Note: the PDK is modified. The flow below ran on IHP SG13G2 with a modified .lib file, in which the cells' delays, pin capacitances and power were randomly rescaled. The results are therefore not those of the original IHP SG13G2. The other PDK files (.lef, .gds, wire RC) are unchanged.

<file path="src/rtl/cla_share_arb_if.sv">
// Bus between the requesters/shared adder and the cla_share_arb sequencer.
// Handshake: a requester raises req[i] with stable operands and holds it until it sees gnt[i]
// (a one-cycle pulse); it drops req[i] the cycle after gnt. The result comes back as a
// one-cycle done pulse tagged with done_id, and sum/cout/ovfl hold until the next done.
interface cla_share_arb_if #(
    parameter int NREQ = 2
);
    logic [NREQ-1:0]      req;
    logic [16*NREQ-1:0]   op_a;
    logic [16*NREQ-1:0]   op_b;
    logic [NREQ-1:0]      op_sub;
    logic [NREQ-1:0]      gnt;
    logic [15:0]          add_a;
    logic [15:0]          add_b;
    logic                 add_cin;
    logic [15:0]          add_sum;
    logic                 add_cout;
    logic                 done;
    logic [1:0]           done_id;
    logic [15:0]          sum;
    logic                 cout;
    logic                 ovfl;

    modport master (
        output req, op_a, op_b, op_sub, add_sum, add_cout,
        input  gnt, add_a, add_b, add_cin, done, done_id, sum, cout, ovfl
    );

    modport slave (
        input  req, op_a, op_b, op_sub, add_sum, add_cout,
        output gnt, add_a, add_b, add_cin, done, done_id, sum, cout, ovfl
    );
endinterface

</file>
<file path="src/rtl/cla_share_arb.sv">
// Round-robin arbiter/sequencer sharing one 16-bit CLA adder among NREQ requesters.
// Define CLA_SAT_EN to saturate the result on signed overflow (0x7FFF / 0x8000).
module cla_share_arb #(
    parameter int NREQ = 2
) (
    input  logic              clk,
    input  logic              rst,
    cla_share_arb_if.slave    bus,
    output logic              state_dbg
);

    if (NREQ < 2 || NREQ > 4) begin : g_bad_nreq
        $error("cla_share_arb: NREQ must be 2..4");
    end

    typedef enum logic [0:0] {
        IDLE = 1'b0,
        EXEC = 1'b1
    } state_t;

    state_t       state;
    logic [1:0]   last;
    logic [1:0]   cur_id;

    logic [3:0]   req_ext;
    logic [3:0]   sub_ext;
    logic [63:0]  a_ext;
    logic [63:0]  b_ext;
    logic [15:0]  a_arr [4];
    logic [15:0]  b_arr [4];

    logic         win_found;
    logic [1:0]   win_id;
    logic [1:0]   cand;

    logic         exec_ovfl;
    logic [15:0]  exec_sum;

    assign state_dbg = (state == EXEC);

    // Pad the packed requester buses to four lanes so every select is a clean 2-bit index.
    always_comb begin
        req_ext = 4'(bus.req);
        sub_ext = 4'(bus.op_sub);
        a_ext   = 64'(bus.op_a);
        b_ext   = 64'(bus.op_b);
        for (int i = 0; i < 4; i++) begin
            a_arr[i] = a_ext[16*i +: 16];
            b_arr[i] = b_ext[16*i +: 16];
        end
    end

    // Search begins one past the last winner and wraps, so the last winner has lowest priority.
    always_comb begin
        win_found = 1'b0;
        win_id    = 2'd0;
        cand      = 2'd0;
        for (int k = 1; k <= NREQ; k++) begin
            cand = 2'((32'(last) + 32'(k)) % 32'(NREQ));
            if (!win_found && req_ext[cand]) begin
                win_found = 1'b1;
                win_id    = cand;
            end
        end
    end

    // add_b already holds ~B for subtraction, so one same-sign test covers both operations.
    always_comb begin
        exec_ovfl = (bus.add_a[15] == bus.add_b[15]) && (bus.add_sum[15] != bus.add_a[15]);
`ifdef CLA_SAT_EN
        if (exec_ovfl) begin
            exec_sum = bus.add_a[15] ? 16'h8000 : 16'h7FFF;
        end else begin
            exec_sum = bus.add_sum;
        end
`else
        exec_sum = bus.add_sum;
`endif
    end

    always_ff @(posedge clk) begin
        if (rst) begin
            state       <= IDLE;
            last        <= 2'(NREQ - 1);
            cur_id      <= 2'd0;
            bus.gnt     <= '0;
            bus.add_a   <= 16'd0;
            bus.add_b   <= 16'd0;
            bus.add_cin <= 1'b0;
            bus.done    <= 1'b0;
            bus.done_id <= 2'd0;
            bus.sum     <= 16'd0;
            bus.cout    <= 1'b0;
            bus.ovfl    <= 1'b0;
        end else begin
            bus.gnt  <= '0;
            bus.done <= 1'b0;
            case (state)
                IDLE: begin
                    if (win_found) begin
                        bus.gnt     <= NREQ'(1) << win_id;
                        bus.add_a   <= a_arr[win_id];
                        bus.add_b   <= sub_ext[win_id] ? ~b_arr[win_id] : b_arr[win_id];
                        bus.add_cin <= sub_ext[win_id];
                        cur_id      <= win_id;
                        last        <= win_id;
                        state       <= EXEC;
                    end
                end
                EXEC: begin
                    bus.done    <= 1'b1;
                    bus.done_id <= cur_id;
                    bus.sum     <= exec_sum;
                    bus.cout    <= bus.add_cout;
                    bus.ovfl    <= exec_ovfl;
                    state       <= IDLE;
                end
                default: state <= IDLE;
            endcase
        end
    end

endmodule

</file>
<file path="src/flat_wrapper.sv">
// flat-port wrapper written by rule: the top's interface ports become plain ports
module cla_share_arb_flat 
#(
    parameter int NREQ = 2
)
  (clk, rst, state_dbg, bus_req, bus_op_a, bus_op_b, bus_op_sub, bus_add_sum, bus_add_cout, bus_gnt, bus_add_a, bus_add_b, bus_add_cin, bus_done, bus_done_id, bus_sum, bus_cout, bus_ovfl);
  cla_share_arb_if #(.NREQ(NREQ)) bus_i ();
  input  logic clk;
  input  logic rst;
  output logic state_dbg;
  input wire logic [$bits(bus_i.req)-1:0] bus_req;
  input wire logic [$bits(bus_i.op_a)-1:0] bus_op_a;
  input wire logic [$bits(bus_i.op_b)-1:0] bus_op_b;
  input wire logic [$bits(bus_i.op_sub)-1:0] bus_op_sub;
  input wire logic [$bits(bus_i.add_sum)-1:0] bus_add_sum;
  input wire logic [$bits(bus_i.add_cout)-1:0] bus_add_cout;
  output wire logic [$bits(bus_i.gnt)-1:0] bus_gnt;
  output wire logic [$bits(bus_i.add_a)-1:0] bus_add_a;
  output wire logic [$bits(bus_i.add_b)-1:0] bus_add_b;
  output wire logic [$bits(bus_i.add_cin)-1:0] bus_add_cin;
  output wire logic [$bits(bus_i.done)-1:0] bus_done;
  output wire logic [$bits(bus_i.done_id)-1:0] bus_done_id;
  output wire logic [$bits(bus_i.sum)-1:0] bus_sum;
  output wire logic [$bits(bus_i.cout)-1:0] bus_cout;
  output wire logic [$bits(bus_i.ovfl)-1:0] bus_ovfl;
  assign bus_i.req = bus_req;
  assign bus_i.op_a = bus_op_a;
  assign bus_i.op_b = bus_op_b;
  assign bus_i.op_sub = bus_op_sub;
  assign bus_i.add_sum = bus_add_sum;
  assign bus_i.add_cout = bus_add_cout;
  assign bus_gnt = bus_i.gnt;
  assign bus_add_a = bus_i.add_a;
  assign bus_add_b = bus_i.add_b;
  assign bus_add_cin = bus_i.add_cin;
  assign bus_done = bus_i.done;
  assign bus_done_id = bus_i.done_id;
  assign bus_sum = bus_i.sum;
  assign bus_cout = bus_i.cout;
  assign bus_ovfl = bus_i.ovfl;
  cla_share_arb #(.NREQ(NREQ)) u_core (.clk(clk), .rst(rst), .bus(bus_i), .state_dbg(state_dbg));
endmodule
</file>
<file path="config.mk">
export PLATFORM = ihp-sg13g2
export DESIGN_NAME = cla_share_arb_flat
export DESIGN_NICKNAME = d
export VERILOG_FILES = /design/src/rtl/cla_share_arb_if.sv /design/src/rtl/cla_share_arb.sv /design/src/flat_wrapper.sv
export SDC_FILE = /design/constraint.sdc
export NUM_CORES = 1
export LEC_CHECK = 0
export BUFFER_PORTS_ARGS = -buffer_cell sg13g2_buf_2
export CORE_MARGIN = 24
export CORE_UTILIZATION = 25
export DETAILED_ROUTE_END_ITERATION = 10
export LIB_FILES = /design/modified/sg13g2_stdcell_typ_1p20V_25C.lib
export SLEW_MARGIN = 15
export SYNTH_ARGS = -nofsm -noshare
export SYNTH_HDL_FRONTEND = slang
export SYNTH_SLANG_ARGS = --single-unit
</file>
<file path="constraint.sdc">
create_clock -name clk -period 1.8 [get_ports clk]
set_input_delay 0.45 -clock clk [delete_from_list [all_inputs] [get_ports clk]]
set_output_delay 0.45 -clock clk [all_outputs]
set_load 0.01 [all_outputs]
</file>
<file path="ihp-sg13g2_excerpts/config.mk">
# From ihp-sg13g2/config.mk (excerpt)
# The design's config.mk overrides what is set with ?=.
export DONT_USE_CELLS += \
sg13g2_lgcp_1 \
sg13g2_sighold \
sg13g2_slgcp_1 \
sg13g2_dfrbp_2
export IO_PLACER_V ?= Metal2
export IO_PLACER_H ?= Metal3
export MIN_ROUTING_LAYER    ?= Metal2
export MAX_ROUTING_LAYER    ?= Metal5
</file>
<file path="ihp-sg13g2_excerpts/tech.lef">
# From ihp-sg13g2/lef/sg13g2_tech.lef (excerpt)
LAYER Metal1
  TYPE ROUTING ;
  DIRECTION HORIZONTAL ;
  PITCH 0.42 ;
  WIDTH 0.16 ;
END Metal1
LAYER Metal2
  TYPE ROUTING ;
  DIRECTION VERTICAL ;
  PITCH 0.48 ;
  WIDTH 0.20 ;
END Metal2
LAYER Metal3
  TYPE ROUTING ;
  DIRECTION HORIZONTAL ;
  PITCH 0.42 ;
  WIDTH 0.20 ;
END Metal3
LAYER Metal4
  TYPE ROUTING ;
  DIRECTION VERTICAL ;
  PITCH 0.48 ;
  WIDTH 0.20 ;
END Metal4
LAYER Metal5
  TYPE ROUTING ;
  DIRECTION HORIZONTAL ;
  PITCH 0.42 ;
  WIDTH 0.20 ;
END Metal5
# From ihp-sg13g2/lef/sg13g2_stdcell.lef (excerpt)
SITE CoreSite
  CLASS CORE ;
  SIZE 0.48 BY 3.78 ;
END CoreSite
</file>
<file path="ihp-sg13g2_excerpts/setRC.tcl">
# From ihp-sg13g2/setRC.tcl (excerpt)
# kohm/um and pF/um, for estimates until the routed wires are extracted.
set_layer_rc -layer Metal2 -resistance 2.53519E-03 -capacitance 1.69121E-04
set_layer_rc -layer Metal3 -resistance 1.54329E-03 -capacitance 1.82832E-04
set_layer_rc -layer Metal4 -resistance 6.31424E-04 -capacitance 1.66454E-04
set_layer_rc -layer Metal5 -resistance 6.84051E-04 -capacitance 8.57431E-05
set_wire_rc -signal -resistance 2.07259E-03 -capacitance 1.73072E-04
set_wire_rc -clock -resistance 2.48603E-03 -capacitance 1.44812E-04
</file>
<file path="ihp-sg13g2_excerpts/modified/cells.lib">
/* modified .lib (not the original values) */
/* An excerpt, not the whole library; the values are the modified ones that the flow read. Cells:
   for some kinds of gate, the type with the most instances after synthesis of run 1. It also covers
   part of the worst setup path after synthesis of run 1. Some of that path's arcs have their delay
   table, with only the index points near the path's slews and loads. Further tables are examples,
   with their first few index points only. Other cells, attributes and tables are omitted. */
/* /design/modified/sg13g2_stdcell_typ_1p20V_25C.lib (modified) */
library (sg13g2_stdcell_typ_1p20V_25C) {
  delay_model : table_lookup;
  capacitive_load_unit (1,pf);
  leakage_power_unit : "1pW";
  time_unit : "1ns";
  voltage_unit : "1V";
  nom_voltage : 1.2;
  power_lut_template (POWER_7x7ds1) {
    variable_1 : input_transition_time;
    variable_2 : total_output_net_capacitance;
  }
  lu_table_template (TIMING_DELAY_7x7ds1) {
    variable_1 : input_net_transition;
    variable_2 : total_output_net_capacitance;
  }
  power_lut_template (passive_POWER_7x1ds1) {
    variable_1 : input_transition_time;
  }
  cell (sg13g2_a21oi_1) {
    area : 9.072;
    cell_leakage_power : 87.0025;
    pin (Y) {
      direction : "output";
      function : "!((A1*A2)+B1)";
      max_capacitance : 0.3;
      timing () {
        related_pin : "A1";
        timing_sense : negative_unate;
        timing_type : combinational;
        cell_rise (TIMING_DELAY_7x7ds1) {
          index_1 ("0.0186, 0.0966");
          index_2 ("0.001, 0.0234, 0.039");
          values ( \
            "0.045972, 0.175129, 0.263361", \
            "0.0711948, 0.206939, 0.295587" \
          );
        }
      }
      internal_power () {
        related_pin : "B1";
        rise_power (POWER_7x7ds1) {
          index_1 ("0.0186, 0.0966");
          index_2 ("0.001, 0.0234, 0.039");
          values ( \
            "0.00174178, 0.0020893, 0.00205724", \
            "0.00169561, 0.00189601, 0.00193331" \
          );
        }
      }
    }
    pin (A1) {
      direction : "input";
      capacitance : 0.00301392;
      rise_capacitance : 0.00298592;
      fall_capacitance : 0.00304192;
    }
    pin (A2) {
      direction : "input";
      capacitance : 0.00304949;
      rise_capacitance : 0.00309582;
      fall_capacitance : 0.00300316;
    }
    pin (B1) {
      direction : "input";
      capacitance : 0.00287829;
      rise_capacitance : 0.0029488;
      fall_capacitance : 0.00280779;
    }
  }
  cell (sg13g2_and3_1) {
    area : 12.7008;
    cell_leakage_power : 104.13;
    pin (X) {
      direction : "output";
      function : "(A*B*C)";
      max_capacitance : 0.3;
      timing () {
        related_pin : "A";
        timing_sense : positive_unate;
        timing_type : combinational;
        cell_rise (TIMING_DELAY_7x7ds1) {
          index_1 ("0.0186, 0.0966, 0.174");
          index_2 ("0.001, 0.0234");
          values ( \
            "0.0737183, 0.135717", \
            "0.099794, 0.162211", \
            "0.118776, 0.182452" \
          );
        }
      }
    }
    pin (A) {
      direction : "input";
      capacitance : 0.00281465;
      rise_capacitance : 0.00280675;
      fall_capacitance : 0.00282254;
    }
    pin (B) {
      direction : "input";
      capacitance : 0.002791;
      rise_capacitance : 0.00283775;
      fall_capacitance : 0.00274424;
    }
    pin (C) {
      direction : "input";
      capacitance : 0.00279995;
      rise_capacitance : 0.00286004;
      fall_capacitance : 0.00273987;
    }
  }
  cell (sg13g2_buf_1) {
    area : 7.2576;
    cell_leakage_power : 82.7377;
    pin (X) {
      direction : "output";
      function : "A";
      max_capacitance : 0.3;
      timing () {
        related_pin : "A";
        timing_sense : positive_unate;
        timing_type : combinational;
        cell_rise (TIMING_DELAY_7x7ds1) {
          index_1 ("0.0186, 0.0966");
          index_2 ("0.039, 0.0648");
          values ( \
            "0.103279, 0.150032", \
            "0.125369, 0.172048" \
          );
        }
      }
    }
    pin (A) {
      direction : "input";
      capacitance : 0.00276134;
      rise_capacitance : 0.00279713;
      fall_capacitance : 0.00272554;
    }
  }
  cell (sg13g2_buf_2) {
    area : 9.072;
    pin (X) {
      direction : "output";
      function : "A";
      max_capacitance : 0.6;
      timing () {
        related_pin : "A";
        timing_sense : positive_unate;
        timing_type : combinational;
        cell_rise (TIMING_DELAY_7x7ds1) {
          index_1 ("0.0186, 0.0966");
          index_2 ("0.001, 0.0468, 0.078");
          values ( \
            "0.0364444, 0.0820313, 0.110479", \
            "0.0607805, 0.10707, 0.135486" \
          );
        }
      }
    }
    pin (A) {
      direction : "input";
      capacitance : 0.0031955;
      rise_capacitance : 0.00324886;
      fall_capacitance : 0.00314213;
    }
  }
  cell (sg13g2_dfrbpq_1) {
    area : 48.9888;
    cell_leakage_power : 362.466;
    pin (Q) {
      direction : "output";
      function : "IQ";
      max_capacitance : 0.3;
      timing () {
        related_pin : "CLK";
        timing_sense : non_unate;
        timing_type : rising_edge;
        cell_rise (TIMING_DELAY_7x7ds1) {
          index_1 ("0.0186, 0.0966, 0.174");
          index_2 ("0.001, 0.0234, 0.039");
          values ( \
            "0.107855, 0.152874, 0.182762", \
            "0.133779, 0.179194, 0.209162", \
            "0.151491, 0.196822, 0.226783" \
          );
        }
      }
    }
    pin (CLK) {
      direction : "input";
      capacitance : 0.0034898;
      rise_capacitance : 0.00374138;
      fall_capacitance : 0.00319628;
      internal_power () {
        rise_power (passive_POWER_7x1ds1) {
          index_1 ("0.0186, 0.0966");
          values ( \
            "0.00762229, 0.00735574" \
          );
        }
      }
    }
    pin (D) {
      direction : "input";
      capacitance : 0.00178872;
      rise_capacitance : 0.00177601;
      fall_capacitance : 0.00180145;
    }
    pin (RESET_B) {
      direction : "input";
      capacitance : 0.00640919;
      rise_capacitance : 0.0064217;
      fall_capacitance : 0.00639876;
    }
    ff (IQ,IQN) {
      clear : "RESET_B'";
      clocked_on : "CLK";
      next_state : "D";
    }
  }
  cell (sg13g2_inv_1) {
    area : 5.4432;
    cell_leakage_power : 77.4939;
    pin (Y) {
      direction : "output";
      function : "!(A)";
      max_capacitance : 0.3;
      timing () {
        related_pin : "A";
        timing_sense : negative_unate;
        timing_type : combinational;
        cell_rise (TIMING_DELAY_7x7ds1) {
          index_1 ("0.0186, 0.0966");
          index_2 ("0.001, 0.0234, 0.039");
          values ( \
            "0.0168631, 0.0696155, 0.105072", \
            "0.0326634, 0.104451, 0.14132" \
          );
        }
      }
    }
    pin (A) {
      direction : "input";
      capacitance : 0.00306817;
      rise_capacitance : 0.00312354;
      fall_capacitance : 0.00301281;
    }
  }
  cell (sg13g2_mux2_1) {
    area : 18.144;
    cell_leakage_power : 182.291;
    pin (X) {
      direction : "output";
      function : "(!S*A0)+(S*A1)";
      max_capacitance : 0.3;
      timing () {
        related_pin : "A1";
        timing_sense : positive_unate;
        timing_type : combinational;
        cell_fall (TIMING_DELAY_7x7ds1) {
          index_1 ("0.0186, 0.0966, 0.174");
          index_2 ("0.001, 0.0234");
          values ( \
            "0.103783, 0.183792", \
            "0.137682, 0.218748", \
            "0.163388, 0.246727" \
          );
        }
      }
    }
    pin (A0) {
      direction : "input";
      capacitance : 0.00261372;
      rise_capacitance : 0.00265363;
      fall_capacitance : 0.0025738;
    }
    pin (A1) {
      direction : "input";
      capacitance : 0.00271153;
      rise_capacitance : 0.00275129;
      fall_capacitance : 0.00267178;
    }
    pin (S) {
      direction : "input";
      capacitance : 0.00474729;
      rise_capacitance : 0.00479079;
      fall_capacitance : 0.00470379;
    }
  }
  cell (sg13g2_nand2_1) {
    area : 7.2576;
    cell_leakage_power : 84.4954;
    pin (Y) {
      direction : "output";
      function : "!(A*B)";
      max_capacitance : 0.3;
      timing () {
        related_pin : "A";
        timing_sense : negative_unate;
        timing_type : combinational;
        cell_rise (TIMING_DELAY_7x7ds1) {
          index_1 ("0.0186, 0.0966, 0.174");
          index_2 ("0.001, 0.0234, 0.039");
          values ( \
            "0.0265801, 0.101627, 0.152212", \
            "0.0511356, 0.15153, 0.20392", \
            "0.0633898, 0.19107, 0.249718" \
          );
        }
      }
    }
    pin (A) {
      direction : "input";
      capacitance : 0.00366513;
      rise_capacitance : 0.0037181;
      fall_capacitance : 0.00361216;
    }
    pin (B) {
      direction : "input";
      capacitance : 0.00378221;
      rise_capacitance : 0.00393196;
      fall_capacitance : 0.00363245;
    }
  }
  cell (sg13g2_nor2_1) {
    area : 7.2576;
    cell_leakage_power : 75.4604;
    pin (Y) {
      direction : "output";
      function : "!(A+B)";
      max_capacitance : 0.3;
      timing () {
        related_pin : "A";
        timing_sense : negative_unate;
        timing_type : combinational;
        cell_rise (TIMING_DELAY_7x7ds1) {
          index_1 ("0.0186, 0.0966, 0.174");
          index_2 ("0.001, 0.0234");
          values ( \
            "0.0385921, 0.159084", \
            "0.0603618, 0.187717", \
            "0.0721906, 0.2127" \
          );
        }
      }
    }
    pin (A) {
      direction : "input";
      capacitance : 0.00282783;
      rise_capacitance : 0.00280133;
      fall_capacitance : 0.00285434;
    }
    pin (B) {
      direction : "input";
      capacitance : 0.00271473;
      rise_capacitance : 0.00278328;
      fall_capacitance : 0.00264617;
    }
  }
  cell (sg13g2_o21ai_1) {
    area : 9.072;
    cell_leakage_power : 155.767;
    pin (Y) {
      direction : "output";
      function : "!((A1+A2)*B1)";
      max_capacitance : 0.3;
      timing () {
        related_pin : "A2";
        timing_sense : negative_unate;
        timing_type : combinational;
        cell_rise (TIMING_DELAY_7x7ds1) {
          index_1 ("0.0186, 0.0966, 0.174");
          index_2 ("0.001, 0.0234");
          values ( \
            "0.0619928, 0.229346", \
            "0.0931712, 0.267112", \
            "0.115055, 0.304003" \
          );
        }
      }
    }
    pin (A1) {
      direction : "input";
      capacitance : 0.0032704;
      rise_capacitance : 0.00336025;
      fall_capacitance : 0.00318055;
    }
    pin (A2) {
      direction : "input";
      capacitance : 0.00324038;
      rise_capacitance : 0.00342171;
      fall_capacitance : 0.00305905;
    }
    pin (B1) {
      direction : "input";
      capacitance : 0.00311334;
      rise_capacitance : 0.00320063;
      fall_capacitance : 0.00302605;
    }
  }
  cell (sg13g2_tiehi) {
    area : 7.2576;
    cell_leakage_power : 56.3241;
    pin (L_HI) {
      direction : "output";
      function : "1";
    }
  }
  cell (sg13g2_xnor2_1) {
    area : 14.5152;
    cell_leakage_power : 253.197;
    pin (Y) {
      direction : "output";
      function : "!(A^B)";
      max_capacitance : 0.3;
      timing () {
        related_pin : "A";
        timing_sense : non_unate;
        timing_type : combinational;
        cell_fall (TIMING_DELAY_7x7ds1) {
          index_1 ("0.0186, 0.0966, 0.174");
          index_2 ("0.001, 0.0234, 0.039");
          values ( \
            "0.0343957, 0.102031, 0.147942", \
            "0.0547811, 0.128178, 0.174512", \
            "0.0681187, 0.150809, 0.198959" \
          );
        }
      }
      internal_power () {
        related_pin : "B";
        rise_power (POWER_7x7ds1) {
          index_1 ("0.0186, 0.0966, 0.174");
          index_2 ("0.001, 0.0234, 0.039");
          values ( \
            "0.00509098, 0.00506982, 0.00495432", \
            "0.00487518, 0.00497608, 0.00495156", \
            "0.00487875, 0.004985, 0.0049498" \
          );
        }
      }
    }
    pin (A) {
      direction : "input";
      capacitance : 0.00618397;
      rise_capacitance : 0.00622048;
      fall_capacitance : 0.00614746;
    }
    pin (B) {
      direction : "input";
      capacitance : 0.00559714;
      rise_capacitance : 0.00562057;
      fall_capacitance : 0.00557371;
    }
  }
}
</file>
(results with the modified .lib)
# == The excerpt's cells in the synthesized netlist of run 1 ==
# synth_cell_usage
lib_cell,count,total_area_um2
dfrbpq_1,58,2841.4
a21oi_1,53,480.8
nand2_1,36,261.3
o21ai_1,35,317.5
xnor2_1,32,464.5
buf_1,21,152.4
and3_1,18,228.6
mux2_1,16,290.3
nor2_1,6,43.5
buf_2,5,45.4
inv_1,4,21.8
tiehi,1,7.3
types not in the excerpt (8),28,266.7
total,313,5421.4

# == Slew, load and delay along the worst setup path after synthesis of run 1 ==
# OpenSTA, ideal clock, no wires.
# synth_launch
kind,input port to flip-flop
port_arrival_ns,0.4500
# synth_arcs
lib_cell,arc,edge_in_out,in_slew_ns,output_load_pF,arc_delay_ns
buf_2,A->X,rise->rise,0.0000,0.0463,0.0756
buf_1,A->X,rise->rise,0.0670,0.0590,0.1532
xnor2_1,A->Y,rise->fall,0.1607,0.0027,0.0719
mux2_1,A1->X,fall->fall,0.0357,0.0031,0.1186
o21ai_1,A2->Y,fall->rise,0.0382,0.0018,0.0757
# synth_capture
arrival_ns,0.9449
t_required_ns,1.7094
slack_ns,0.7644

(results with the modified .lib)
==> parameters.txt, run 1 <==
Parameter                              Value

Setup path
  Endpoint of the worst register-to-register path ... u_core.bus.add_b[8]$_SDFFE_PP0P_
  Standard cell with the maximum stage delay on the critical path ... sg13g2_mux2_1
  Cell Chain, Critical Path ... buf_2, nand2_2, nand2_2, buf_1, mux2_1, o21ai_1
  Depth of the worst register-to-register path ... 5
  Dominant delay contributor by cell family on the critical path ... simple AND/OR/NAND/NOR gates
  Critical setup path kind ... in -> reg
  Dominant cell type by count on the critical path ... sg13g2_nand2_2
  Delay contributed by the slowest stage of the critical path ... 0.20 ns
  Beginning of the worst register-to-register path ... u_core.last[0]$_SDFFE_PP1P_
  Crit path to ... u_core.bus.add_b[8]$_SDFFE_PP0P_
  Critical path buffer and inverter count ... 2
  Worst Setup End Kind ... register
  Flop-to-flop setup slack ... 0.83 ns
  Highest fanout seen on the critical path ... 8
  Crit. path cell count ... 6
  Critical path startpoint category ... primary input
  Worst endpoint data arrival time ... 1.23 ns
  Required time at the endpoint of the critical path ... about 1.9 ns
  Worst setup path startpoint ... bus_req[0]

Timing
  # setup viols final ... 0
  Pins over their fanout limit ... 1
  RSZ-0062 raised after global routing ... false
  Hold WS ... about 0.23 ns
  Setup tns final ... 0 ns
  Fin worst setup slack ... 0.666 ns
  Part of the cycle the worst path needs ... roughly 63%
  Pin slew with the least headroom to its limit ... roughly 0.36 ns
  Final period demand of the worst path ... 1.13 ns
  Final clock skew ... 0.00500 ns
  Number of max-slew violations in the final report ... 0
  Slew headroom ... 85.8%
  Final number of hold-violating endpoints ... 0
  Maximum achievable frequency ... ~0.88 GHz

Layout
  Ratio of cells with drive above 1 in the final layout ... 31.1%
  Finished Cell Area ... 7980 sq um
  Final design utilization ... 37.8%
  Most common cell after layout, fill and taps aside ... sg13g2_buf_2
  Fill cells ... 1347
  Ant. Diodes ... 0
  Sequential cell area in the final layout ... 2840 sq um
  Layout Nets ... 627
  Highest-count cells in the layout ignoring fill and taps ... sg13g2_buf_2 (148), sg13g2_dfrbpq_1 (58), sg13g2_tiehi (58)
  Footprint of the multi-input gates ... 2330 sq um
  Final standard cell count with taps included and fillers excluded ... around 540
  Area Growth Syn to Fin ... 47.1%

Floorplanning
  Die X ... slightly below 200 um
  Die Area ... 38100 sq um
  Number of top-level design ports ... 144
  Effective utilization at floorplan ... about a quarter
  Height of the chip ... just under 200 um
  Area of the core region ... 21100 sq um
  Row count ... 38
  Inserted tap cell count ... 0

GRT
  Global-route wire length before repair ... 22100 um
  Pin count of the biggest net entering global routing ... 17
  Leftover overflow at the end of global routing ... 0
  Number of global-route vias before repair ... 3036
  Global-route usage over all layers ... under 10%
  Number of antenna violations at the first check in global routing ... 0

Logic synthesis
  Post-synthesis sequential area ratio ... a little over half
  Multiplexer share of the synthesized area ... around 5.4%
  Synthesis-stage register bit count ... 58
  Count of cell types in the netlist ... 20
  Post-synthesis cell count ... 313
  Xor/xnor cell area share of the yosys netlist ... roughly 8.6%
  Share of synthesized cell area in and, or, nand and nor gates ... 14.2%
  Netlist Area Pre-Place ... between 5000 and 6000 sq um
  Yosys warns ... 1
  Post-synthesis compound-gate area fraction ... 14.9%
  Average cell area after synthesis ... around 17 sq um
  Main combinational cell family by area after synthesis ... compound AO/OA/AOI/OAI gates

Run status
  Result of the run ... finished, violations left
  Failing checks ... fanout limit

Job
  Number of maximum-capacitance violations ... 0

Route
  DR vias ... around 2800
  Number of routed nets with antenna violations ... 0
  Detailed Route WL ... between 10000 and 15000 um
  Detail-routed via count per cell ... 5.06
  Routed WL per cell ... ~27 um
  DRC errors left ... 0
  Starting DRC count in detailed routing ... 100
  1st-pass router iterations ... 4

Power
  IR Drop Worst-Case VDD ... 4.29 mV
  Pwr dens ... just over 400 nW/um^2
  Post-layout total power ... 3.28 mW
  Leak pwr ... 826 nW

CTS
  Depth of the CTS H-tree ... 4
  Number of clock sinks ... 58
  Clock latency of the later-clocked register in the worst-skew pair ... 0.20 ns
  CTS tree ... done
  Clock input transition at the sequential cells of the worst setup and hold paths ... 0.02 ns
  Num CTS Buffers ... 17
  Deepest clock path buffer count ... 2
  Hold buffer count at cts ... 0
  Post-cts sizing count ... 0
  Post-CTS Setup Bufs ... 0
  Clock tree root driver cell ... sg13g2_buf_8

Place
  Number of input and output port buffers inserted ... 142
  Dpl ws ... 0.461 ns
  Cell area after placement ... 7170 sq um
  Placed cells ... 521
  Routability congestion estimate ... 0.564
  DP Wirelength ... approximately 12000 um

Worst hold path
  Worst min-delay path class ... reg -> reg
## worst reg2reg max path: stages (launching register included)
cell and delay [ns]:
sg13g2_dfrbpq_1 0.13, sg13g2_nand2_2 0.12, sg13g2_nand2_2 0.16, sg13g2_buf_1 0.15, sg13g2_mux2_1 0.20, sg13g2_o21ai_1 0.10
## Yosys cell counts
library cell,n,area [sq um]
sg13g2_a21oi_1,53,481
sg13g2_a22oi_1,1,10.8
sg13g2_and2_1,1,9.07
sg13g2_and3_1,18,229
sg13g2_buf_1,21,152
sg13g2_buf_2,5,45.4
sg13g2_buf_4,1,14.5
sg13g2_dfrbpq_1,58,2840
sg13g2_inv_1,4,21.8
sg13g2_mux2_1,16,290
sg13g2_nand2_1,36,261
sg13g2_nand2_2,3,32.7
sg13g2_nand3_1,16,145
sg13g2_nor2_1,6,43.5
sg13g2_nor2_2,1,10.9
sg13g2_nor3_1,4,36.3
sg13g2_o21ai_1,35,318
sg13g2_tiehi,1,7.26
sg13g2_tielo,1,7.26
sg13g2_xnor2_1,32,464
## sequential cells by signal, indices dropped and copies added (netlist names)
signal and flops:
u_core.bus.add_a 16, u_core.bus.add_b 16, u_core.bus.add_cin 1, u_core.bus.cout 1
u_core.bus.done 1, u_core.bus.done_id 1, u_core.bus.gnt 2, u_core.bus.ovfl 1
u_core.bus.sum 16, u_core.cur_id 1, u_core.last 1, u_core.state_dbg 1
## per-layer routing
layer   global-route usage [%]  vias up  routed length (um)
Metal3                    8.78        8                6880
Metal4                       0        0                  29
Metal5                       0        -                   0
Metal2                    12.6     1232                7840
Metal1                       -     1513                   -
## where the power goes
group,internal (mW),switching (mW)
Combinational,0.147,0.238
Sequential,1.30,0.0403
Clock,0.967,0.587
## how the worst min path moves through the flow
stage	to	start	depth (start not counted)
after floorplan	u_core.bus.done_id[0]$_SDFFE_PP0P_	u_core.cur_id[0]$_SDFFE_PP0P_	2
after global placement	u_core.bus.ovfl$_SDFFE_PP0P_	u_core.bus.ovfl$_SDFFE_PP0P_	2
final	u_core.bus.ovfl$_SDFFE_PP0P_	u_core.bus.ovfl$_SDFFE_PP0P_	2
after CTS	u_core.bus.ovfl$_SDFFE_PP0P_	u_core.bus.ovfl$_SDFFE_PP0P_	2
after global routing	u_core.bus.add_b[1]$_SDFFE_PP0P_	u_core.bus.add_b[1]$_SDFFE_PP0P_	2
after detailed placement	u_core.bus.ovfl$_SDFFE_PP0P_	u_core.bus.ovfl$_SDFFE_PP0P_	2
## cells by family after synthesis
| logic type | Yosys count |
|---|---|
| xor gates and xnor gates | 32 |
| buffers and inverters | 31 |
| and+or+nand+nor | 85 |
| DFF | 58 |
| other | 2 |
| AOI/OAI and AO/OA | 89 |
| muxes | 16 |
## cell type report
| type | count | area share [%] |
|---|---|---|
| repair buffers | 178 | 19.4 |
| inverters | 4 | 0.273 |
| tie cells | 59 | 5.37 |
| multi-input cells | 222 | 29.2 |
| flip-flops and latches | 58 | 35.6 |
| clock buffers | 23 | 10.1 |
Power figures use the tool's default switching activity.
==> run 2: changes to the inputs <==
Clock period 1.8 ns to 0.95 ns, I/O delays scaled along.
(results with the modified .lib)
==> run 2 against run 1 <==
  * The flow still finishes with violations (fanout limit)
  * Combinational power increased by 94%
  * Via count increased by 0.29%
  * Clock power increased by 89%
  * Sequential power increased by 89%
  * Global-route usage decreased by 0.055 points
  * Clock skew decreased by 0.0018 ns
  * Flip-flop and latch count unchanged
  * Count of clock-buffer cells in the layout unchanged
  * Final area increased by 1.1%
==> parameters.txt, run 2 (synthesis results as in run 1) <==
Parameter                              Value

Run status
  Result of the run ... finished, violations left
  Failing checks ... fanout limit

Timing
  Number of max-slew violations in the final report ... 0
  Pin slew with the least headroom to its limit ... 0.230 ns
  Maximum achievable frequency ... 1.16 GHz
  Fin worst setup slack ... 0.0856 ns
  Part of the cycle the worst path needs ... 91.0%
  Final number of hold-violating endpoints ... 0
  Final clock skew ... 0.00325 ns
  Pins over their fanout limit ... 1
  # setup viols final ... 0
  RSZ-0062 raised after global routing ... false
  Final period demand of the worst path ... 0.864 ns
  Slew headroom ... between 90% and 100%
  Setup tns final ... 0 ns

Layout
  Finished Cell Area ... 8060 sq um
  Largest registers ... u_core.bus.add_a x16, u_core.bus.add_b x16, u_core.bus.sum x16
  Layout Nets ... 633
  Highest-count cells in the layout ignoring fill and taps ... sg13g2_buf_2 (159), sg13g2_dfrbpq_1 (58), sg13g2_tiehi (58)
  Area Growth Syn to Fin ... 48.7%
  Ratio of cells with drive above 1 in the final layout ... 33.1%
  Final standard cell count with taps included and fillers excluded ... 550
  Most common cell after layout, fill and taps aside ... sg13g2_buf_2
  Ant. Diodes ... 0

Setup path
  Critical path startpoint category ... register
  Dominant cell type by count on the critical path ... sg13g2_buf_2
  Critical setup path kind ... reg -> out
  Required time at the endpoint of the critical path ... 0.71 ns
  Beginning of the worst register-to-register path ... u_core.last[0]$_SDFFE_PP1P_
  Highest fanout seen on the critical path ... 8
  Dominant delay contributor by cell family on the critical path ... buffers and inverters
  Delay contributed by the slowest stage of the critical path ... about 0.15 ns
  Worst Setup End Kind ... primary output
  Worst endpoint data arrival time ... approximately 0.63 ns
  Cell Chain, Critical Path ... buf_1, buf_2, buf_2
  Critical path buffer and inverter count ... 3
  Depth of the worst register-to-register path ... 5
  Standard cell with the maximum stage delay on the critical path ... sg13g2_dfrbpq_1
  Flop-to-flop setup slack ... 0.18 ns
  Worst setup path startpoint ... u_core.state_dbg$_SDFF_PP0_
  Endpoint of the worst register-to-register path ... u_core.bus.add_b[12]$_SDFFE_PP0P_

Floorplanning
  Die Area ... approximately 38000 sq um
  Effective utilization at floorplan ... 25.7%
  Area of the core region ... 21100 sq um
  Number of top-level design ports ... 144
  Die X ... 195 um
  Row count ... 38
  Inserted tap cell count ... 0
  Height of the chip ... 195 um

Worst hold path
  Hold Crit Depth ... 3
  Worst min-delay path class ... in -> reg
  Min-Delay Startpoint ... bus_add_sum[9]
  Terminating pin of the worst hold path ... u_core.bus.sum[9]$_SDFFE_PP0P_

GRT
  Number of global-route vias before repair ... just over 3000
  Number of antenna violations at the first check in global routing ... 0
  Global-route wire length before repair ... 21900 um
  Pin count of the biggest net entering global routing ... 17
  Leftover overflow at the end of global routing ... 0
  Global-route usage over all layers ... under 10%

Place
  Number of input and output port buffers inserted ... approximately 140
  Cell area after placement ... 7260 sq um
  Placed cells ... ~530
  Routability congestion estimate ... 0.568
  DP Wirelength ... about 12000 um
  Dpl ws ... 0.0265 ns

CTS
  Clock tree root driver cell ... sg13g2_buf_8
  Deepest clock path buffer count ... 2
  Post-CTS Setup Bufs ... 0
  CTS tree ... done
  Post-cts sizing count ... 0
  Depth of the CTS H-tree ... 4
  Num CTS Buffers ... 17
  Clock input transition at the sequential cells of the worst setup and hold paths ... 0.02 ns
  Number of clock sinks ... 58
  Clock latency of the later-clocked register in the worst-skew pair ... between 0.15 and 0.2 ns
  Hold buffer count at cts ... 0

Route
  DRC errors left ... 0
  Post-route Metal2 wirelength ... 7740 um
  Routed WL per cell ... 26.7 um
  Detailed Route WL ... 14700 um
  Detail-routed via count per cell ... 5.02
  Number of routed nets with antenna violations ... 0
  Total Metal4 wirelength after detailed routing ... 121 um
  Metal3 wire length ... approximately 7000 um
  1st-pass router iterations ... 4
  Starting DRC count in detailed routing ... 105
  DR vias ... 2761

Power
  Leak pwr ... 821 nW
  Pwr dens ... 769 nW/um^2
  IR Drop Worst-Case VDD ... ~6.7 mV

Job
  Number of maximum-capacitance violations ... 0
## run 2: power by group
group | internal (mW) | total [mW] | switching [mW]
clock network | 1.83 | 2.93 | 1.09
logic | 0.291 | 0.745 | 0.453
registers | 2.45 | 2.53 | 0.0777
total | 4.58 | 6.20 | 1.62
## run 2: layer usage
| layer | share of wire, % | GRT usage [%] | up-vias |
|---|---|---|---|
| Metal1 | - | - | 1530 |
| Metal2 | 53 | 12.2 | 1200 |
| Metal3 | 46 | 8.88 | 31 |
| Metal4 | 0.82 | 0 | 0 |
| Metal5 | 0 | 0 | - |
## run 2: cell type report
class | count | area (sq um)
tie cells | 59 | 428
repair buffers | 184 | 1640
flip-flops and latches | 58 | 2840
inverters | 4 | 21.8
clock buffers | 23 | 804
fillers | 1355 | 13000
multi-input cells | 222 | 2330
## run 2: worst register-to-register path, stage delays in order (launching register included)
cell and delay, ns:
sg13g2_dfrbpq_1 0.14, sg13g2_nand2_2 0.08, sg13g2_nand2_2 0.07, sg13g2_buf_2 0.10, sg13g2_mux2_1 0.19, sg13g2_o21ai_1 0.10
## run 2: how the worst max path moves through the flow
stage | end | slack [ns] | cells past startpoint
final | state_dbg | 0.09 | 3
after floorplan | u_core.bus.add_b[7]$_SDFFE_PP0P_ | 0.13 | 5
after global routing | state_dbg | 0.03 | 3
after CTS | state_dbg | 0.02 | 3
after global placement | u_core.bus.add_a[15]$_SDFFE_PP0P_ | 0.04 | 7
after detailed placement | u_core.bus.add_a[15]$_SDFFE_PP0P_ | 0.03 | 7
## run 2: through the flow
| step | total power, mW | utilization [%] | hold slack, ns |
|---|---|---|---|
| after floorplan | 2.92 | - | 0.223 |
| after global placement | 3.28 | 34.4 | 0.226 |
| after detailed placement | 3.30 | 34.4 | 0.229 |
| after CTS | 6.30 | 38.2 | 0.170 |
| after global routing | 6.50 | 38.2 | 0.182 |
| final | 6.20 | 38.2 | 0.193 |
